Note: the PDK is modified. The flow below ran on IHP SG13G2 with a modified .lib file, in which the cells' delays, pin capacitances and power were randomly rescaled. The results are therefore not those of the original IHP SG13G2. The other PDK files (.lef, .gds, wire RC) are unchanged.

### src/rtl/matrix_op_sequencer_if.sv
// Host-side handshakes of the matrix ALU sequencer: command, operand stream and result stream.
// MATRIX_SEQ_OPERAND_REUSE_EN adds cmd_reuse to the command channel.
interface matrix_op_sequencer_if #(
  parameter int ELEM_W = 8
);
  logic              cmd_valid;
  logic              cmd_ready;
  logic [2:0]        cmd_opcode;
  logic [7:0]        cmd_scalar;
  logic              cmd_err;
`ifdef MATRIX_SEQ_OPERAND_REUSE_EN
  logic              cmd_reuse;
`endif
  logic              in_valid;
  logic              in_ready;
  logic [ELEM_W-1:0] in_data;
  logic              out_valid;
  logic              out_ready;
  logic [ELEM_W-1:0] out_data;
  logic              out_last;
  logic              out_ovf;

  modport master (
`ifdef MATRIX_SEQ_OPERAND_REUSE_EN
    output cmd_reuse,
`endif
    output cmd_valid, cmd_opcode, cmd_scalar,
    input  cmd_ready, cmd_err,
    output in_valid, in_data,
    input  in_ready,
    input  out_valid, out_data, out_last, out_ovf,
    output out_ready
  );

  modport slave (
`ifdef MATRIX_SEQ_OPERAND_REUSE_EN
    input  cmd_reuse,
`endif
    input  cmd_valid, cmd_opcode, cmd_scalar,
    output cmd_ready, cmd_err,
    input  in_valid, in_data,
    output in_ready,
    output out_valid, out_data, out_last, out_ovf,
    input  out_ready
  );
endinterface

### src/rtl/matrix_op_sequencer.sv
// Byte-serial front/back end for the 5x5 matrix ALU: load A/B, issue, settle, capture, stream C.
// Optional MATRIX_SEQ_OPERAND_REUSE_EN: cmd_reuse skips operand loading and reuses held A/B.
module matrix_op_sequencer #(
  parameter int ELEM_W = 8,
  parameter int N_ELEM = 25,
  parameter int SETTLE = 2
) (
  input  logic                     clk,
  input  logic                     rst_n,
  matrix_op_sequencer_if.slave     bus,
  output logic [ELEM_W*N_ELEM-1:0] alu_A_flat,
  output logic [ELEM_W*N_ELEM-1:0] alu_B_flat,
  output logic [7:0]               alu_f,
  output logic [2:0]               alu_opcode,
  input  logic [ELEM_W*N_ELEM-1:0] alu_C_flat,
  input  logic                     alu_ovf,
  output logic                     busy
);
  localparam int               CNT_W = $clog2(N_ELEM);
  localparam logic [CNT_W-1:0] LAST  = CNT_W'(N_ELEM - 1);

  typedef enum logic [2:0] {IDLE, LOAD_A, LOAD_B, ISSUE, SETTLE_W, STREAM} state_t;
  state_t state, state_nx;

  logic [CNT_W-1:0]              cnt;
  logic [3:0]                    settle_cnt;
  logic [2:0]                    op_q;
  logic [7:0]                    f_q;
  logic                          ovf_q, cmd_err_q;
  logic [N_ELEM-1:0][ELEM_W-1:0] a_q, b_q, res_q;

  logic op_ok, op_bin, reuse, in_beat, out_beat, last_cnt;

  assign op_ok    = bus.cmd_opcode inside {3'b001, 3'b010, 3'b100, 3'b101, 3'b110};
  assign op_bin   = op_q inside {3'b001, 3'b010};
  assign last_cnt = (cnt == LAST);
  assign in_beat  = (state == LOAD_A || state == LOAD_B) && bus.in_valid;
  assign out_beat = (state == STREAM) && bus.out_ready;

`ifdef MATRIX_SEQ_OPERAND_REUSE_EN
  assign reuse = bus.cmd_reuse;
`else
  assign reuse = 1'b0;
`endif

  always_ff @(posedge clk or negedge rst_n)
    if (!rst_n) state <= IDLE;
    else        state <= state_nx;

  always_comb begin
    state_nx = state;
    case (state)
      IDLE:     if (bus.cmd_valid && op_ok) state_nx = reuse ? ISSUE : LOAD_A;
      LOAD_A:   if (in_beat && last_cnt) state_nx = op_bin ? LOAD_B : ISSUE;
      LOAD_B:   if (in_beat && last_cnt) state_nx = ISSUE;
      ISSUE:    state_nx = SETTLE_W;
      SETTLE_W: if (settle_cnt == 4'd0) state_nx = STREAM;
      STREAM:   if (out_beat && last_cnt) state_nx = IDLE;
      default:  state_nx = IDLE;
    endcase
  end

  // The ALU evaluates on opcode change, so alu_opcode returns to 000 outside ISSUE/SETTLE_W.
  always_comb begin
    bus.cmd_ready = 1'b0;
    bus.in_ready  = 1'b0;
    bus.out_valid = 1'b0;
    bus.out_last  = 1'b0;
    bus.out_data  = '0;
    alu_opcode    = 3'b000;
    busy          = 1'b1;
    case (state)
      IDLE:             begin bus.cmd_ready = 1'b1; busy = 1'b0; end
      LOAD_A, LOAD_B:   bus.in_ready = 1'b1;
      ISSUE, SETTLE_W:  alu_opcode = op_q;
      STREAM: begin
        bus.out_valid = 1'b1;
        bus.out_last  = last_cnt;
        bus.out_data  = res_q[cnt];
      end
      default: ;
    endcase
  end

  always_ff @(posedge clk or negedge rst_n)
    if (!rst_n) begin
      cnt        <= '0;
      settle_cnt <= '0;
      op_q       <= '0;
      f_q        <= '0;
      ovf_q      <= 1'b0;
      cmd_err_q  <= 1'b0;
      a_q        <= '0;
      b_q        <= '0;
      res_q      <= '0;
    end else begin
      cmd_err_q <= 1'b0;
      case (state)
        IDLE: if (bus.cmd_valid) begin
          if (op_ok) begin
            op_q <= bus.cmd_opcode;
            f_q  <= bus.cmd_scalar;
            cnt  <= '0;
          end else begin
            cmd_err_q <= 1'b1;
          end
        end
        LOAD_A, LOAD_B: if (in_beat) begin
          if (state == LOAD_A) a_q[cnt] <= bus.in_data;
          else                 b_q[cnt] <= bus.in_data;
          cnt <= last_cnt ? '0 : cnt + 1'b1;
        end
        ISSUE: settle_cnt <= 4'(SETTLE - 1);
        SETTLE_W: begin
          if (settle_cnt == 4'd0) begin
            res_q <= alu_C_flat;
            ovf_q <= alu_ovf;
            cnt   <= '0;
          end else begin
            settle_cnt <= settle_cnt - 1'b1;
          end
        end
        STREAM: if (out_beat) cnt <= last_cnt ? '0 : cnt + 1'b1;
        default: ;
      endcase
    end

  assign bus.cmd_err = cmd_err_q;
  assign bus.out_ovf = ovf_q;
  assign alu_A_flat  = a_q;
  assign alu_B_flat  = b_q;
  assign alu_f       = f_q;
endmodule
### src/flat_wrapper.sv
// flat-port wrapper written by rule: the top's interface ports become plain ports
module matrix_op_sequencer_flat 
#(
  parameter int ELEM_W = 8,
  parameter int N_ELEM = 25,
  parameter int SETTLE = 2
)
  (clk, rst_n, alu_A_flat, alu_B_flat, alu_f, alu_opcode, alu_C_flat, alu_ovf, busy, bus_cmd_valid, bus_cmd_opcode, bus_cmd_scalar, bus_cmd_ready, bus_cmd_err, bus_in_valid, bus_in_data, bus_in_ready, bus_out_valid, bus_out_data, bus_out_last, bus_out_ovf, bus_out_ready);
  matrix_op_sequencer_if #(.ELEM_W(ELEM_W)) bus_i ();
  input  logic clk;
  input  logic rst_n;
  output logic [ELEM_W*N_ELEM-1:0] alu_A_flat;
  output logic [ELEM_W*N_ELEM-1:0] alu_B_flat;
  output logic [7:0] alu_f;
  output logic [2:0] alu_opcode;
  input  logic [ELEM_W*N_ELEM-1:0] alu_C_flat;
  input  logic alu_ovf;
  output logic busy;
  input wire logic [$bits(bus_i.cmd_valid)-1:0] bus_cmd_valid;
  input wire logic [$bits(bus_i.cmd_opcode)-1:0] bus_cmd_opcode;
  input wire logic [$bits(bus_i.cmd_scalar)-1:0] bus_cmd_scalar;
  output wire logic [$bits(bus_i.cmd_ready)-1:0] bus_cmd_ready;
  output wire logic [$bits(bus_i.cmd_err)-1:0] bus_cmd_err;
  input wire logic [$bits(bus_i.in_valid)-1:0] bus_in_valid;
  input wire logic [$bits(bus_i.in_data)-1:0] bus_in_data;
  output wire logic [$bits(bus_i.in_ready)-1:0] bus_in_ready;
  output wire logic [$bits(bus_i.out_valid)-1:0] bus_out_valid;
  output wire logic [$bits(bus_i.out_data)-1:0] bus_out_data;
  output wire logic [$bits(bus_i.out_last)-1:0] bus_out_last;
  output wire logic [$bits(bus_i.out_ovf)-1:0] bus_out_ovf;
  input wire logic [$bits(bus_i.out_ready)-1:0] bus_out_ready;
  assign bus_i.cmd_valid = bus_cmd_valid;
  assign bus_i.cmd_opcode = bus_cmd_opcode;
  assign bus_i.cmd_scalar = bus_cmd_scalar;
  assign bus_cmd_ready = bus_i.cmd_ready;
  assign bus_cmd_err = bus_i.cmd_err;
  assign bus_i.in_valid = bus_in_valid;
  assign bus_i.in_data = bus_in_data;
  assign bus_in_ready = bus_i.in_ready;
  assign bus_out_valid = bus_i.out_valid;
  assign bus_out_data = bus_i.out_data;
  assign bus_out_last = bus_i.out_last;
  assign bus_out_ovf = bus_i.out_ovf;
  assign bus_i.out_ready = bus_out_ready;
  matrix_op_sequencer #(.ELEM_W(ELEM_W), .N_ELEM(N_ELEM), .SETTLE(SETTLE)) u_core (.clk(clk), .rst_n(rst_n), .bus(bus_i), .alu_A_flat(alu_A_flat), .alu_B_flat(alu_B_flat), .alu_f(alu_f), .alu_opcode(alu_opcode), .alu_C_flat(alu_C_flat), .alu_ovf(alu_ovf), .busy(busy));
endmodule
### config.mk
export PLATFORM = ihp-sg13g2
export DESIGN_NAME = matrix_op_sequencer_flat
export DESIGN_NICKNAME = d
export VERILOG_FILES = /design/src/rtl/matrix_op_sequencer_if.sv /design/src/rtl/matrix_op_sequencer.sv /design/src/flat_wrapper.sv
export SDC_FILE = /design/constraint.sdc
export NUM_CORES = 1
export LEC_CHECK = 0
export BUFFER_PORTS_ARGS = -buffer_cell sg13g2_buf_2
export CAP_MARGIN = 20
export CORE_ASPECT_RATIO = 1.75
export CORE_MARGIN = 20
export CORE_UTILIZATION = 25
export DETAILED_ROUTE_END_ITERATION = 16
export HOLD_SLACK_MARGIN = 0.03
export LIB_FILES = /design/modified/sg13g2_stdcell_typ_1p20V_25C.lib
export PLACE_DENSITY_LB_ADDON = 0.25
export SYNTH_ARGS = -nofsm -noshare
export SYNTH_HDL_FRONTEND = slang
export SYNTH_SLANG_ARGS = --single-unit
### constraint.sdc
create_clock -name clk -period 3.71 [get_ports clk]
set_clock_uncertainty 0.05 [all_clocks]
set_input_delay 0.742 -clock clk [delete_from_list [all_inputs] [get_ports clk]]
set_output_delay 0.742 -clock clk [all_outputs]
set_load 0.02 [all_outputs]
### ihp-sg13g2_excerpts/config.mk
# Excerpt of ihp-sg13g2/config.mk
# A value set with ?= is a default, which the design's own settings replace.
export DONT_USE_CELLS += \
sg13g2_lgcp_1 \
sg13g2_sighold \
sg13g2_slgcp_1 \
sg13g2_dfrbp_2
export CORE_MARGIN ?= 17.5
export PLACE_DENSITY ?= 0.65
export MIN_ROUTING_LAYER    ?= Metal2
export MAX_ROUTING_LAYER    ?= Metal5
### ihp-sg13g2_excerpts/tech.lef
# Excerpt of ihp-sg13g2/lef/sg13g2_tech.lef
LAYER Metal1
  TYPE ROUTING ;
  DIRECTION HORIZONTAL ;
  PITCH 0.42 ;
  WIDTH 0.16 ;
END Metal1
LAYER Metal2
  TYPE ROUTING ;
  DIRECTION VERTICAL ;
  PITCH 0.48 ;
  WIDTH 0.20 ;
END Metal2
LAYER Metal3
  TYPE ROUTING ;
  DIRECTION HORIZONTAL ;
  PITCH 0.42 ;
  WIDTH 0.20 ;
END Metal3
LAYER Metal4
  TYPE ROUTING ;
  DIRECTION VERTICAL ;
  PITCH 0.48 ;
  WIDTH 0.20 ;
END Metal4
LAYER Metal5
  TYPE ROUTING ;
  DIRECTION HORIZONTAL ;
  PITCH 0.42 ;
  WIDTH 0.20 ;
END Metal5
# Excerpt of ihp-sg13g2/lef/sg13g2_stdcell.lef
SITE CoreSite
  CLASS CORE ;
  SIZE 0.48 BY 3.78 ;
END CoreSite
### ihp-sg13g2_excerpts/setRC.tcl
# Excerpt of ihp-sg13g2/setRC.tcl
# Resistance in kohm and capacitance in pF, per um of wire. Final timing uses extracted values instead.
set_layer_rc -layer Metal2 -resistance 2.53519E-03 -capacitance 1.69121E-04
set_layer_rc -layer Metal3 -resistance 1.54329E-03 -capacitance 1.82832E-04
set_layer_rc -layer Metal4 -resistance 6.31424E-04 -capacitance 1.66454E-04
set_layer_rc -layer Metal5 -resistance 6.84051E-04 -capacitance 8.57431E-05
set_wire_rc -signal -resistance 2.07259E-03 -capacitance 1.73072E-04
set_wire_rc -clock -resistance 2.48603E-03 -capacitance 1.44812E-04
### ihp-sg13g2_excerpts/modified/cells.lib
/* modified .lib: these are not the original PDK's values */
/* Excerpt of the modified library that the flow read. Cells: for some kinds of gate, the type with
   the most instances after synthesis (run 1). Some cells of the worst setup path after synthesis
   (run 1) are included. Delay tables are given for some arcs of that path, cut to the rows and
   columns near its slews and loads. Of an arc's conditions, only those that set its delay on the
   path are kept. The other tables are samples, cut to their first index points. Other cells,
   attributes and tables are omitted. */
/* /design/modified/sg13g2_stdcell_typ_1p20V_25C.lib (modified) */
library (sg13g2_stdcell_typ_1p20V_25C) {
  delay_model : table_lookup;
  capacitive_load_unit (1,pf);
  leakage_power_unit : "1pW";
  time_unit : "1ns";
  voltage_unit : "1V";
  nom_voltage : 1.2;
  power_lut_template (POWER_7x7ds1) {
    variable_1 : input_transition_time;
    variable_2 : total_output_net_capacitance;
  }
  lu_table_template (TIMING_DELAY_7x7ds1) {
    variable_1 : input_net_transition;
    variable_2 : total_output_net_capacitance;
  }
  power_lut_template (passive_POWER_7x1ds1) {
    variable_1 : input_transition_time;
  }
  cell (sg13g2_a21oi_1) {
    area : 9.072;
    cell_leakage_power : 177.439;
    pin (Y) {
      direction : "output";
      function : "!((A1*A2)+B1)";
    }
    pin (A1) {
      direction : "input";
      capacitance : 0.00244128;
      rise_capacitance : 0.0024186;
      fall_capacitance : 0.00246396;
    }
    pin (A2) {
      direction : "input";
      capacitance : 0.00247009;
      rise_capacitance : 0.00250761;
      fall_capacitance : 0.00243256;
    }
    pin (B1) {
      direction : "input";
      capacitance : 0.00233141;
      rise_capacitance : 0.00238853;
      fall_capacitance : 0.00227431;
    }
  }
  cell (sg13g2_a221oi_1) {
    area : 14.5152;
    pin (Y) {
      direction : "output";
      function : "!((A1*A2)+(B1*B2)+C1)";
      timing () {
        related_pin : "A2";
        timing_sense : negative_unate;
        timing_type : combinational;
        when : "(A1 * B1 * !B2 * !C1)";
        cell_rise (TIMING_DELAY_7x7ds1) {
          index_1 ("0.0186, 0.0966, 0.174");
          index_2 ("0.001, 0.0234");
          values ( \
            "0.0759174, 0.203699", \
            "0.0952883, 0.223874", \
            "0.108448, 0.238862" \
          );
        }
      }
    }
    pin (A1) {
      direction : "input";
      capacitance : 0.00240291;
      rise_capacitance : 0.00238241;
      fall_capacitance : 0.0024234;
    }
    pin (A2) {
      direction : "input";
      capacitance : 0.002432;
      rise_capacitance : 0.00247112;
      fall_capacitance : 0.00239289;
    }
    pin (B1) {
      direction : "input";
      capacitance : 0.00236887;
      rise_capacitance : 0.00236213;
      fall_capacitance : 0.00237561;
    }
    pin (B2) {
      direction : "input";
      capacitance : 0.00244668;
      rise_capacitance : 0.00249905;
      fall_capacitance : 0.00239431;
    }
    pin (C1) {
      direction : "input";
      capacitance : 0.00231328;
      rise_capacitance : 0.00237603;
      fall_capacitance : 0.00225053;
    }
  }
  cell (sg13g2_and2_1) {
    area : 9.072;
    cell_leakage_power : 243.57;
    pin (X) {
      direction : "output";
      function : "(A*B)";
      timing () {
        related_pin : "A";
        timing_sense : positive_unate;
        timing_type : combinational;
        cell_rise (TIMING_DELAY_7x7ds1) {
          index_1 ("0.0186, 0.0966");
          index_2 ("0.001, 0.0234, 0.039");
          values ( \
            "0.0616567, 0.125626, 0.16627", \
            "0.0915931, 0.156468, 0.197041" \
          );
        }
      }
    }
    pin (A) {
      direction : "input";
      capacitance : 0.00188149;
      rise_capacitance : 0.00188283;
      fall_capacitance : 0.00188015;
    }
    pin (B) {
      direction : "input";
      capacitance : 0.00187673;
      rise_capacitance : 0.00191623;
      fall_capacitance : 0.00183723;
    }
  }
  cell (sg13g2_buf_1) {
    area : 7.2576;
    cell_leakage_power : 167.682;
    pin (X) {
      direction : "output";
      function : "A";
      internal_power () {
        related_pin : "A";
        rise_power (POWER_7x7ds1) {
          index_1 ("0.0186, 0.0966");
          index_2 ("0.001, 0.0234, 0.039");
          values ( \
            "0.0068573, 0.0073493, 0.00733667", \
            "0.00653166, 0.00693493, 0.00702709" \
          );
        }
      }
    }
    pin (A) {
      direction : "input";
      capacitance : 0.00181071;
      rise_capacitance : 0.00183418;
      fall_capacitance : 0.00178724;
    }
  }
  cell (sg13g2_buf_2) {
    area : 9.072;
    pin (X) {
      direction : "output";
      function : "A";
      timing () {
        related_pin : "A";
        timing_sense : positive_unate;
        timing_type : combinational;
        cell_rise (TIMING_DELAY_7x7ds1) {
          index_1 ("0.0966, 0.174");
          index_2 ("0.0468, 0.078, 0.1296");
          values ( \
            "0.177901, 0.225115, 0.302768", \
            "0.205663, 0.25295, 0.330699" \
          );
        }
      }
    }
    pin (A) {
      direction : "input";
      capacitance : 0.00209541;
      rise_capacitance : 0.0021304;
      fall_capacitance : 0.00206042;
    }
  }
  cell (sg13g2_dfrbpq_1) {
    area : 48.9888;
    cell_leakage_power : 1031.24;
    pin (Q) {
      direction : "output";
      function : "IQ";
      timing () {
        related_pin : "CLK";
        timing_sense : non_unate;
        timing_type : rising_edge;
        cell_rise (TIMING_DELAY_7x7ds1) {
          index_1 ("0.0186, 0.0966, 0.174");
          index_2 ("0.001, 0.0234");
          values ( \
            "0.104729, 0.148443", \
            "0.129902, 0.174", \
            "0.1471, 0.191118" \
          );
        }
      }
    }
    pin (CLK) {
      direction : "input";
      capacitance : 0.00243732;
      rise_capacitance : 0.00261303;
      fall_capacitance : 0.00223232;
      internal_power () {
        rise_power (passive_POWER_7x1ds1) {
          index_1 ("0.0186, 0.0966, 0.174");
          values ( \
            "0.012041, 0.0116199, 0.0116487" \
          );
        }
      }
    }
    pin (D) {
      direction : "input";
      capacitance : 0.00124927;
      rise_capacitance : 0.00124039;
      fall_capacitance : 0.00125815;
    }
    pin (RESET_B) {
      direction : "input";
      capacitance : 0.00447626;
      rise_capacitance : 0.004485;
      fall_capacitance : 0.00446897;
    }
    ff (IQ,IQN) {
      clear : "RESET_B'";
      clocked_on : "CLK";
      next_state : "D";
    }
  }
  cell (sg13g2_inv_1) {
    area : 5.4432;
    cell_leakage_power : 67.4134;
    pin (Y) {
      direction : "output";
      function : "!(A)";
      timing () {
        related_pin : "A";
        timing_sense : negative_unate;
        timing_type : combinational;
        cell_rise (TIMING_DELAY_7x7ds1) {
          index_1 ("0.0186, 0.0966, 0.174");
          index_2 ("0.001, 0.0234");
          values ( \
            "0.0180969, 0.0747093", \
            "0.0350534, 0.112094", \
            "0.0435242, 0.141706" \
          );
        }
      }
    }
    pin (A) {
      direction : "input";
      capacitance : 0.00278143;
      rise_capacitance : 0.00283162;
      fall_capacitance : 0.00273124;
    }
  }
  cell (sg13g2_mux2_1) {
    area : 18.144;
    cell_leakage_power : 391.679;
    pin (X) {
      direction : "output";
      function : "(!S*A0)+(S*A1)";
      internal_power () {
        related_pin : "S";
        rise_power (POWER_7x7ds1) {
          index_1 ("0.0186, 0.0966");
          index_2 ("0.001, 0.0234, 0.039");
          values ( \
            "0.0151582, 0.0157938, 0.0158397", \
            "0.0150057, 0.015609, 0.0157066" \
          );
        }
      }
    }
    pin (A0) {
      direction : "input";
      capacitance : 0.00286397;
      rise_capacitance : 0.0029077;
      fall_capacitance : 0.00282022;
    }
    pin (A1) {
      direction : "input";
      capacitance : 0.00297115;
      rise_capacitance : 0.00301471;
      fall_capacitance : 0.00292759;
    }
    pin (S) {
      direction : "input";
      capacitance : 0.00520182;
      rise_capacitance : 0.00524949;
      fall_capacitance : 0.00515415;
    }
  }
  cell (sg13g2_mux4_1) {
    area : 38.1024;
    pin (X) {
      direction : "output";
      function : "(A0*(!S0*!S1))+(A1*(S0*!S1))+(A2*(!S0*S1))+(A3*(S0*S1))";
      timing () {
        related_pin : "S0";
        timing_sense : negative_unate;
        timing_type : combinational;
        when : "(A2 * !A3 * S1)";
        cell_fall (TIMING_DELAY_7x7ds1) {
          index_1 ("0.0966, 0.174, 0.3294");
          index_2 ("0.001, 0.0234, 0.039");
          values ( \
            "0.14769, 0.198596, 0.224006", \
            "0.163602, 0.214452, 0.239586", \
            "0.187014, 0.237744, 0.262777" \
          );
        }
      }
    }
    pin (A0) {
      direction : "input";
      capacitance : 0.00286587;
      rise_capacitance : 0.00291066;
      fall_capacitance : 0.00282109;
    }
    pin (A1) {
      direction : "input";
      capacitance : 0.00284253;
      rise_capacitance : 0.00288457;
      fall_capacitance : 0.00280051;
    }
    pin (A2) {
      direction : "input";
      capacitance : 0.00286448;
      rise_capacitance : 0.00290748;
      fall_capacitance : 0.00282148;
    }
    pin (A3) {
      direction : "input";
      capacitance : 0.00292809;
      rise_capacitance : 0.00296989;
      fall_capacitance : 0.00288629;
    }
    pin (S0) {
      direction : "input";
      capacitance : 0.00849624;
      rise_capacitance : 0.0101256;
      fall_capacitance : 0.00686691;
    }
    pin (S1) {
      direction : "input";
      capacitance : 0.00516859;
      rise_capacitance : 0.0052255;
      fall_capacitance : 0.00511168;
    }
  }
  cell (sg13g2_nand2_1) {
    area : 7.2576;
    cell_leakage_power : 75.5584;
    pin (Y) {
      direction : "output";
      function : "!(A*B)";
      timing () {
        related_pin : "A";
        timing_sense : negative_unate;
        timing_type : combinational;
        cell_rise (TIMING_DELAY_7x7ds1) {
          index_1 ("0.0186, 0.0966");
          index_2 ("0.001, 0.0234, 0.039");
          values ( \
            "0.0199918, 0.0764371, 0.114484", \
            "0.0384609, 0.113971, 0.153376" \
          );
        }
      }
    }
    pin (A) {
      direction : "input";
      capacitance : 0.00245304;
      rise_capacitance : 0.00248849;
      fall_capacitance : 0.00241759;
    }
    pin (B) {
      direction : "input";
      capacitance : 0.0025314;
      rise_capacitance : 0.00263163;
      fall_capacitance : 0.00243117;
    }
  }
  cell (sg13g2_nor2_1) {
    area : 7.2576;
    cell_leakage_power : 133.507;
    pin (Y) {
      direction : "output";
      function : "!(A+B)";
      timing () {
        related_pin : "A";
        timing_sense : negative_unate;
        timing_type : combinational;
        cell_rise (TIMING_DELAY_7x7ds1) {
          index_1 ("0.0186, 0.0966");
          index_2 ("0.001, 0.0234");
          values ( \
            "0.0469816, 0.193667", \
            "0.0734839, 0.228525" \
          );
        }
      }
    }
    pin (A) {
      direction : "input";
      capacitance : 0.00307109;
      rise_capacitance : 0.0030423;
      fall_capacitance : 0.00309987;
    }
    pin (B) {
      direction : "input";
      capacitance : 0.00294825;
      rise_capacitance : 0.0030227;
      fall_capacitance : 0.00287379;
    }
  }
  cell (sg13g2_o21ai_1) {
    area : 9.072;
    cell_leakage_power : 139.304;
    pin (Y) {
      direction : "output";
      function : "!((A1+A2)*B1)";
      timing () {
        related_pin : "A1";
        timing_sense : negative_unate;
        timing_type : combinational;
        cell_rise (TIMING_DELAY_7x7ds1) {
          index_1 ("0.0186, 0.0966");
          index_2 ("0.001, 0.0234");
          values ( \
            "0.0501311, 0.16772", \
            "0.0715112, 0.192024" \
          );
        }
      }
    }
    pin (A1) {
      direction : "input";
      capacitance : 0.00246123;
      rise_capacitance : 0.00252885;
      fall_capacitance : 0.00239361;
    }
    pin (A2) {
      direction : "input";
      capacitance : 0.00243864;
      rise_capacitance : 0.0025751;
      fall_capacitance : 0.00230217;
    }
    pin (B1) {
      direction : "input";
      capacitance : 0.00234303;
      rise_capacitance : 0.00240872;
      fall_capacitance : 0.00227734;
    }
  }
  cell (sg13g2_or2_1) {
    area : 9.072;
    cell_leakage_power : 217.152;
    pin (X) {
      direction : "output";
      function : "(A+B)";
      timing () {
        related_pin : "A";
        timing_sense : positive_unate;
        timing_type : combinational;
        cell_rise (TIMING_DELAY_7x7ds1) {
          index_1 ("0.0186, 0.0966");
          index_2 ("0.001, 0.0234");
          values ( \
            "0.0450934, 0.0978728", \
            "0.0748243, 0.128022" \
          );
        }
      }
    }
    pin (A) {
      direction : "input";
      capacitance : 0.00209844;
      rise_capacitance : 0.00209041;
      fall_capacitance : 0.00210646;
    }
    pin (B) {
      direction : "input";
      capacitance : 0.00195255;
      rise_capacitance : 0.00199662;
      fall_capacitance : 0.00190848;
    }
  }
  cell (sg13g2_xnor2_1) {
    area : 14.5152;
    cell_leakage_power : 276.569;
    pin (Y) {
      direction : "output";
      function : "!(A^B)";
      timing () {
        related_pin : "A";
        timing_sense : non_unate;
        timing_type : combinational;
        cell_rise (TIMING_DELAY_7x7ds1) {
          index_1 ("0.0186, 0.0966, 0.174");
          index_2 ("0.001, 0.0234");
          values ( \
            "0.0369893, 0.126762", \
            "0.0557177, 0.148636", \
            "0.0673521, 0.16753" \
          );
        }
      }
    }
    pin (A) {
      direction : "input";
      capacitance : 0.00522826;
      rise_capacitance : 0.00525913;
      fall_capacitance : 0.0051974;
    }
    pin (B) {
      direction : "input";
      capacitance : 0.00473213;
      rise_capacitance : 0.00475194;
      fall_capacitance : 0.00471232;
    }
  }
}
# results with the modified .lib
==> The excerpt's cells in the synthesized netlist (run 1) <==
{ "synth_cell_usage": {"columns": ["cell", "count", "total_area_um2"], "rows": [
  ["dfrbpq_1", 625, 30618.0],
  ["mux2_1", 621, 11267.4],
  ["buf_1", 57, 413.7],
  ["nor2_1", 55, 399.2],
  ["buf_2", 51, 462.7],
  ["mux4_1", 46, 1752.7],
  ["nand2_1", 38, 275.8],
  ["a21oi_1", 18, 163.3],
  ["o21ai_1", 15, 136.1],
  ["inv_1", 10, 54.4],
  ["or2_1", 8, 72.6],
  ["a221oi_1", 6, 87.1],
  ["and2_1", 5, 45.4],
  ["xnor2_1", 2, 29.0],
  ["other types (24)", 148, 2236.8],
  ["all cells", 1705, 48014.1]
]} }

==> Slew, load and delay along the worst setup path after synthesis (run 1) <==
OpenSTA, ideal clock, no wires.
{ "synth_launch": {"path_kind": "register -> output", "launch_clk_at_ns": 0.0000} }
{ "synth_path_arcs": {"columns": ["cell", "pins", "edges", "input_transition_ns", "fanout", "load_pF", "arc_delay_ns", "out_arrival_ns"], "rows": [
  ["dfrbpq_1", "CLK -> Q", "rise -> rise", 0.0000, 1, 0.0031, 0.1028, 0.1028],
  ["buf_4", "A -> X", "rise -> rise", 0.0169, 7, 0.0216, 0.0936, 0.1964],
  ["buf_8", "A -> X", "rise -> rise", 0.0417, 9, 0.0560, 0.0958, 0.2922],
  ["buf_4", "A -> X", "rise -> rise", 0.0452, 10, 0.0884, 0.1693, 0.4615],
  ["buf_2", "A -> X", "rise -> rise", 0.1104, 10, 0.0755, 0.2263, 0.6878],
  ["mux4_1", "S0 -> X", "rise -> fall", 0.1753, 1, 0.0024, 0.1670, 0.8548],
  ["a221oi_1", "A2 -> Y", "fall -> rise", 0.0243, 1, 0.0025, 0.0859, 0.9407],
  ["a21oi_1", "A2 -> Y", "rise -> fall", 0.0657, 1, 0.0200, 0.0932, 1.0339]
]} }
{ "synth_path_end": {"t_arrival_ns": 1.0339, "t_required_ns": 2.9180, "slack_ns": 1.8841} }

# results with the modified .lib
==> results of run 1 <==
-- power by group through the flow --
stage          clock [mW]  combinational, mW  sequential, mW
6_report             6.44               4.25            11.9
5_1_grt              6.73               4.50            11.9
4_1_cts              6.50               4.33            11.9
3_5_place_dp            0               4.33            11.9
3_3_place_gp            0               4.31            12.0
2_1_floorplan           0               2.28            12.2
-- state kept, by name, indices dropped and copies added, names as in the netlist --
name                count
u_core.alu_A_flat     200
u_core.alu_B_flat     200
u_core.alu_f            8
u_core.bus.cmd_err      1
u_core.bus.out_ovf      1
u_core.cnt              5
u_core.op_q             3
u_core.res_q          200
u_core.settle_cnt       4
u_core.state            3
-- final cells by class --
cell class	instances	area, µm²	share of cell area (%)
diodes	2	10.9	0.0188
clock buffers	98	4450	7.67
clock inverters	1	5.44	0.00939
inverters	11	61.7	0.106
multi-input cells	888	15100	26.0
flip-flops and latches	625	30600	52.8
repair buffers	903	7740	13.4
-- worst max-delay path, stage by stage (launching register included) --
cell      delay [ns]
dfrbpq_1        0.15
buf_1           0.25
nor2_1          0.33
nand3_1         0.48
o21ai_1         0.16
nor3_1          0.09
nor2_1          0.10
buf_2           0.16
-- kinds of logic after synthesis --
logic type / synth area share [%]
muxes: 27.1
AOI/OAI and AO/OA: 1.09
buffers and inverters: 4.86
DFF: 63.8
xor gates and xnor gates: 0.0605
and+or+nand+nor: 3.10
-- stage by stage --
step	cell area (µm²)	hold slack [ns]	worst slack, ns	power, mW
6_report	57900	0.144	0.846	22.5
5_1_grt	57900	0.154	0.648	23.2
4_1_cts	57900	0.146	0.795	22.7
3_5_place_dp	53500	0.141	0.704	16.3
3_3_place_gp	53500	0.136	0.744	16.3
2_1_floorplan	48000	0.126	1.88	14.5
-- cells in the mapped netlist, drive strengths merged, types with 6 or more instances --
cell,count,share of area (%)
nor2b,7,0.15
a221oi,6,0.18
a21oi,19,0.37
a22oi,10,0.23
nand2,39,0.60
nand3,11,0.21
mux4,46,3.7
mux2,621,23
o21ai,15,0.28
inv,11,0.13
or2,8,0.15
nor2,57,0.88
buf,181,4.7
nand2b,8,0.15
nor3,16,0.35
dfrbpq,625,64
nor4,6,0.23
-- path summary, 6_finish.rpt --
path,slack (ns),from,to,cells after the start
min,0.14,u_core.settle_cnt[3],u_core.settle_cnt[3],2
min reg2reg,0.14,u_core.settle_cnt[3],u_core.settle_cnt[3],2
max in group asynchronous,1.68,rst_n,u_core.alu_A_flat[114],6
min in group asynchronous,0.91,rst_n,u_core.res_q[148],2
max,0.85,u_core.cnt[0],bus_out_data[7],7
max reg2reg,1.50,u_core.cnt[0],u_core.alu_A_flat[43],5
-- metal layers --
metal   global-route usage [%]  vias up  wire, µm
Metal2                    20.3     8272     80200
Metal1                       -     8239         -
Metal5                       0        -         6
Metal4                   0.118        3      1440
Metal3                    12.0      180     60800
-- cell usage in the layout, fill, tap and decap left out, drive strengths merged, types with 3 or more instances in the layout --
| master | instances |
|---|---|
| buf | 1001 |
| dfrbpq | 625 |
| mux2 | 621 |
| nor2 | 57 |
| mux4 | 46 |
| nand2 | 39 |
| a21oi | 19 |
| nor3 | 16 |
| o21ai | 15 |
| inv | 12 |
| nand3 | 11 |
| a22oi | 10 |
| nand2b | 8 |
| or2 | 8 |
| nor2b | 7 |
| a221oi | 6 |
| nor4 | 6 |
| and2 | 5 |
| nand4 | 3 |
==> results.yml, run 1 <==
clock_tree:
  cts_buffer_depth: 3
  root_buffer: "buf_16"
  ctsResizeCount: 0
  clk_pin_slew_ns: 0.03
  numCtsBuffers: 96
  cts_tree: "built"
  postCtsSetupRepairBufs: 0
  hold_buffers: 0
  clock_latency_ns: 0.35
  clock-sinks: 625
  htree_levels: 4
power:
  pwr-share-seq_pct: 52.6
  power_frac_clock_pct: 28.6
  cellPowerDensity_nw_per_um2: 389
  p_sw_share_pct: 18.2
  pwr-share-comb_pct: 18.9
  vdd_drop_max_uv: 3530
  power_switching_mw: 4.11
  p_leak_nw: 12000
  p_int_mw: 18.4
drt:
  wl_per_cell_um: 56.4
  via_per_inst: 6.60
  vias: 16700
  drc_errors: 0
  first_pass_iters: 5
  ant_nets: 0
  dr.first_iter.drc_count: 831
  routed_wl_um: 142000
sta:
  hold_violations: 0
  setup-tns-final_ns: 0
  fmax_ghz: 0.349
  setup_violations: 0
  relSlewSlack_pct: 65.2
  rsz0062_at_grt: "false"
  maxSlewViolCount: 0
  fin_crit_sh_pct: 77.2
  drv_fanout: 2
  tightest_slew_ns: 0.872
  fin_crit_ns: 2.86
floorplan:
  die_h_um: 620
  io_pins: 651
  coreArea_um2: 190000
  dieArea_um2: 230000
  rows: 152
  die_x_um: 371
  initial_core_util_pct: 25.3
  n_tap_cell: 0
final_layout:
  drive_gt1_share_pct: 30.5
  area_growth_pct: 20.7
  final_util_pct: 30.5
  final_nets: 2750
  fillers: 12000
  final_cells: 2528
place:
  gp_congestion: 0.611
  dp_hpwl_um: 118000
  place_inst: 2427
  io_buffers: 650
yosys:
  ys.flop_type: "dfrbpq_1"
  postSynthCellCount: 1705
  syn_avg_cell_area_um2: 28.2
  seq_area_frac_synth_pct: 63.8
  synth_warnings: 1
  ys_types: 38
  ys_ff_latch: 625
  synth_fp_nets: 1930
  netlist_area_um2: 48000
setup_path:
  path_max_fanout: 8
  worst_setup_path_start_kind: "flop"
  arrival_ns: 2.07
  cp_data_required_time_ns: 2.92
  crit_type: "reg -> out"
  setup.worst_path.end_class: "output port"
global_routing:
  grt_pass1_wl_um: 192000
  grt_pass1_vias: 18600
  grt.total_usage_pct: 7.90
  antenna_found_initial: 3
  overflow: 0
  grt_max_degree: 17
job:
  max_cap_viol_count: 0
worst_hold_path:
  hp-class: "reg -> reg"
status:
  run_status: "finished with violations"
  violations: "max-fanout violations"
(Power assumes the default switching activity.)
==> run 2: changes to the inputs <==
==> constraint.sdc (replaced) <==
create_clock -name clk -period 2.9 [get_ports clk]
set_clock_uncertainty 0.05 [all_clocks]
set_input_delay 0.58 -clock clk [delete_from_list [all_inputs] [get_ports clk]]
set_output_delay 0.58 -clock clk [all_outputs]
set_load 0.02 [all_outputs]
# results with the modified .lib
==> run 2 against run 1 <==
Net effect: the flow still finishes with violations (max-fanout violations); sequential share of layout area shrank 0.17 points; count of clock-buffer cells in the layout is the same; critical path depth is the same; register-to-register slack lost 0.61 ns; cell count grew 0.91%; critical path type unchanged.
==> results.yml, run 2 (same netlist as run 1, synthesis figures left out) <==
floorplan:
  die_h_um: 620
  initial_core_util_pct: 25.3
  rows: 152
  n_tap_cell: 0
  die_x_um: 371
  coreArea_um2: 190000
  dieArea_um2: 230000
  io_pins: 651
global_routing:
  grt_pass1_vias: 18600
  grt_pass1_wl_um: 190000
  grt_max_degree: 17
  grt.total_usage_pct: 7.78
  overflow: 0
  antenna_found_initial: 0
sta:
  hold_violations: 0
  maxSlewViolCount: 0
  drv_fanout: 1
  fmax_ghz: 0.402
  relSlewSlack_pct: 68.6
  rsz0062_at_grt: "false"
  tightest_slew_ns: 0.787
  setup_violations: 0
  fin_crit_ns: 2.48
  fin_crit_sh_pct: 85.7
  setup-tns-final_ns: 0
clock_tree:
  clk_pin_slew_ns: 0.03
  hold_buffers: 0
  cts_tree: "built"
  clock-sinks: 625
  htree_levels: 4
  postCtsSetupRepairBufs: 0
  ctsResizeCount: 0
  numCtsBuffers: 96
  root_buffer: "buf_16"
  clock_latency_ns: 0.36
  cts_buffer_depth: 3
worst_hold_path:
  hp-class: "reg -> reg"
  hold_depth: 1
drt:
  via_per_inst: 6.49
  dr.first_iter.drc_count: 675
  vias: 16500
  routed_wl_um: 140000
  ant_nets: 0
  drc_errors: 0
  first_pass_iters: 4
  wl_per_cell_um: 55.0
setup_path:
  arrival_ns: 1.85
  path_max_fanout: 8
  crit_type: "reg -> out"
  cp_data_required_time_ns: 2.27
  setup.worst_path.end_class: "output port"
  worst_setup_path_start_kind: "flop"
  r2r_cells: 9
power:
  p_sw_share_pct: 18.2
  power_switching_mw: 5.24
  vdd_drop_max_uv: 5510
  pwr-share-comb_pct: 18.8
  pwr-share-seq_pct: 52.6
  power_frac_clock_pct: 28.6
  cellPowerDensity_nw_per_um2: 496
  p_int_mw: 23.6
  p_leak_nw: 12000
final_layout:
  seq_area_um2: 30600
  fillers: 12000
  final_util_pct: 30.6
  area_growth_pct: 21.1
  drive_gt1_share_pct: 30.5
  n_antenna_cell: 0
  multiInputGateArea_um2: 15100
  final_common_cell: "buf_2"
  final_nets: 2775
  mostFrequentLayoutCells: "buf_2 (664), dfrbpq_1 (625), mux2_1 (621)"
place:
  io_buffers: 650
  gp_congestion: 0.595
  dp_hpwl_um: 115000
status:
  violations: "max-fanout violations"
  run_status: "finished with violations"
job:
  max_cap_viol_count: 0
## run 2: path summary, 6_finish.rpt
check	from	endpoint	slack (ns)
max in group asynchronous	rst_n	u_core.res_q[50]	1.29
min in group asynchronous	rst_n	u_core.alu_A_flat[182]	0.45
hold / removal	u_core.alu_A_flat[192]	u_core.alu_A_flat[192]	0.15
setup / recovery	u_core.cnt[3]	bus_out_data[5]	0.42
hold reg to reg	u_core.alu_A_flat[192]	u_core.alu_A_flat[192]	0.15
setup reg to reg	u_core.state[2]	u_core.res_q[0]	0.89
## run 2: metrics by stage
| step | hold WS [ns] | setup WS (ns) | instance area, µm² | instances | power [mW] |
|---|---|---|---|---|---|
| detailed placement | 0.146 | 0.575 | 53700 | 2452 | 20.8 |
| finish | 0.150 | 0.415 | 58100 | 2551 | 28.8 |
| global route | 0.137 | 0.143 | 58100 | 2551 | 29.6 |
| CTS | 0.136 | 0.342 | 58100 | 2551 | 29.0 |
| floorplan | 0.126 | 1.24 | 48000 | 1705 | 18.6 |
| global placement | 0.134 | 0.644 | 53700 | 2452 | 20.8 |
## run 2: routing by layer
layer	up-vias	part of all wire, %	wire length [µm]	track usage [%]
Metal3	126	44	61900	12.2
Metal1	8278	-	-	-
Metal5	-	0.0028	4	0
Metal4	2	0.70	978	0.0108
Metal2	8143	55	77600	19.6
## run 2: cell type report
class | instances | area share (%)
Clock buffer | 98 | 7.65
Multi-Input combinational cell | 888 | 25.9
Inverter | 11 | 0.106
Timing Repair Buffer | 928 | 13.7
Sequential cell | 625 | 52.7
Clock inverter | 1 | 0.00936
## run 2: power by group through the flow
stage	Combinational, mW	Sequential [mW]	Clock [mW]
2_1_floorplan	2.91	15.6	0
3_3_place_gp	5.49	15.3	0
3_5_place_dp	5.52	15.3	0
4_1_cts	5.53	15.2	8.34
5_1_grt	5.74	15.2	8.63
6_report	5.43	15.2	8.25
## run 2: worst max-delay path: stages (launching register included)
cell and delay [ns]:
dfrbpq_1 0.17, nand2b_1 0.10, nor2_1 0.61, a22oi_1 0.24, nand3_1 0.08, a21oi_1 0.03
nor2_1 0.11, buf_2 0.15
==> run 3: changes to the inputs <==
--- a/config.mk
+++ b/config.mk
@@ -7,7 +7,7 @@
 export LEC_CHECK = 0
 export BUFFER_PORTS_ARGS = -buffer_cell sg13g2_buf_2
 export CAP_MARGIN = 20
-export CORE_ASPECT_RATIO = 1.75
+export CORE_ASPECT_RATIO = 2
 export CORE_MARGIN = 20
 export CORE_UTILIZATION = 25
 export DETAILED_ROUTE_END_ITERATION = 16
# results with the modified .lib
==> run 3 against run 2 <==
Net effect: the flow still finishes with violations (max-fanout violations); routed wire length is 2.8% higher; largest cell class unchanged; total power hardly changed; highest routed layer is now Metal4; first-iteration DRC count rose by 18%; critical path type unchanged; sequential power barely moved.
==> results.yml, run 3 (same netlist as run 1, synthesis figures left out) <==
power:
  p_leak_nw: 12000
  pwr-share-seq_pct: 52.5
  p_sw_share_pct: 18.2
  pwr-share-comb_pct: 18.9
  vdd_drop_max_uv: 7620
  power_mw: 28.8
  p_int_mw: 23.6
  power_frac_clock_pct: 28.6
  power_switching_mw: 5.25
  cellPowerDensity_nw_per_um2: 494
worst_hold_path:
  hp-class: "reg -> reg"
  hold_depth: 2
  min_from: "u_core.settle_cnt[3]"
  min_to: "u_core.settle_cnt[3]"
sta:
  maxSlewViolCount: 0
  drv_fanout: 1
  relSlewSlack_pct: 73.7
  hold_violations: 0
  fin_ws_ns: 0.355
  setup_violations: 0
  fin_crit_ns: 2.55
  rsz0062_at_grt: "false"
  fin_crit_sh_pct: 87.8
  fmax_ghz: 0.393
  setup-tns-final_ns: 0
  tightest_slew_ns: 0.658
global_routing:
  grt_max_degree: 17
  antenna_found_initial: 2
  grt_pass1_vias: 18500
  grt.total_usage_pct: 8.00
  grt_pass1_wl_um: 193000
  overflow: 0
floorplan:
  initial_core_util_pct: 25.2
  io_pins: 651
  rows: 163
  coreArea_um2: 191000
  die_x_um: 350
  dieArea_um2: 231000
  die_h_um: 660
  n_tap_cell: 0
final_layout:
  final_nets: 2801
  mostFrequentLayoutCells: "buf_2 (674), dfrbpq_1 (625), mux2_1 (621)"
  area_growth_pct: 21.5
  final_util_pct: 30.6
  drive_gt1_share_pct: 30.6
  final_common_cell: "buf_2"
  final_cells: 2577
  n_antenna_cell: 0
setup_path:
  r2r-end: "u_core.res_q[85]"
  r2r-start: "u_core.state[2]"
  crit_type: "reg -> out"
  worst_setup_path_start_kind: "flop"
  r2r_cells: 10
  setup.worst_path.end_class: "output port"
  ff2ff_setup_slack_ns: 0.88
  arrival_ns: 1.92
  cpMaxStageDelayCell: "nor4_1"
  path_max_fanout: 7
  path_cells: "buf_2 > buf_1 > mux2_1 > nor2_1 > nor4_1 > a221oi_1 > a21oi_1 > buf_2"
  cp_data_required_time_ns: 2.27
  cp_slowest_stage_delay_ns: 0.48
  path_common_cell: "buf_2"
drt:
  vias: 16800
  routed_wl_um: 144000
  ant_nets: 0
  wl_per_cell_um: 56.0
  dr.first_iter.drc_count: 799
  via_per_inst: 6.53
  drc_errors: 0
  first_pass_iters: 5
clock_tree:
  numCtsBuffers: 96
  htree_levels: 4
  root_buffer: "buf_16"
  postCtsSetupRepairBufs: 0
  hold_buffers: 0
  cts_tree: "built"
  cts_buffer_depth: 3
  clock_latency_ns: 0.37
  clock-sinks: 625
  ctsResizeCount: 0
  clk_pin_slew_ns: 0.03
status:
  run_status: "finished with violations"
  violations: "max-fanout violations"
place:
  io_buffers: 650
  dp_hpwl_um: 119000
  place_inst: 2478
  place_ws_ns: 0.715
  gp_congestion: 0.598
job:
  max_cap_viol_count: 0
run 3: critical path: cells and delay by family, from the launching register on:
family	cells	cell delay (ns)
compound gates	2	0.19
mux	1	0.09
flops	1	0.19
simple gates	2	0.51
buf+inv	3	0.57
run 3: metal layers:
layer | GRT usage [%] | wire length, µm | vias up
Metal1 | - | - | 8350
Metal3 | 12.4 | 63600 | 190
Metal4 | 0.319 | 2330 | 0
Metal5 | 0 | 0 | -
Metal2 | 20.0 | 78500 | 8299
run 3: how the worst max path moves through the flow:
stage	start	endpoint
floorplan	u_core.cnt[1]	bus_out_data[1]
global placement	u_core.cnt[1]	bus_out_data[1]
detailed placement	u_core.cnt[1]	bus_out_data[1]
CTS	u_core.cnt[1]	bus_out_data[1]
global route	u_core.cnt[1]	bus_out_data[1]
finish	u_core.cnt[1]	bus_out_data[1]
run 3: power by group through the flow:
stage,Sequential (mW),Clock (mW),Combinational (mW)
global placement,15.3,0,5.53
detailed placement,15.3,0,5.54
CTS,15.2,8.33,5.56
global route,15.2,8.62,5.78
floorplan,15.6,0,2.91
finish,15.1,8.26,5.44
run 3: area by class of cell:
cell class / count / area (µm²)
fillers: 12100 / 132000
flip-flops and latches: 625 / 30600
multi-input cells: 888 / 15100
repair buffers: 954 / 8150
clock buffers: 98 / 4450
inverters: 11 / 61.7
clock inverters: 1 / 5.44
run 3: stage by stage:
| stage | instance area [µm²] | hold WS, ns |
|---|---|---|
| global placement | 53900 | 0.136 |
| global route | 58300 | 0.155 |
| floorplan | 48000 | 0.126 |
| CTS | 58300 | 0.148 |
| detailed placement | 53900 | 0.142 |
| finish | 58300 | 0.148 |
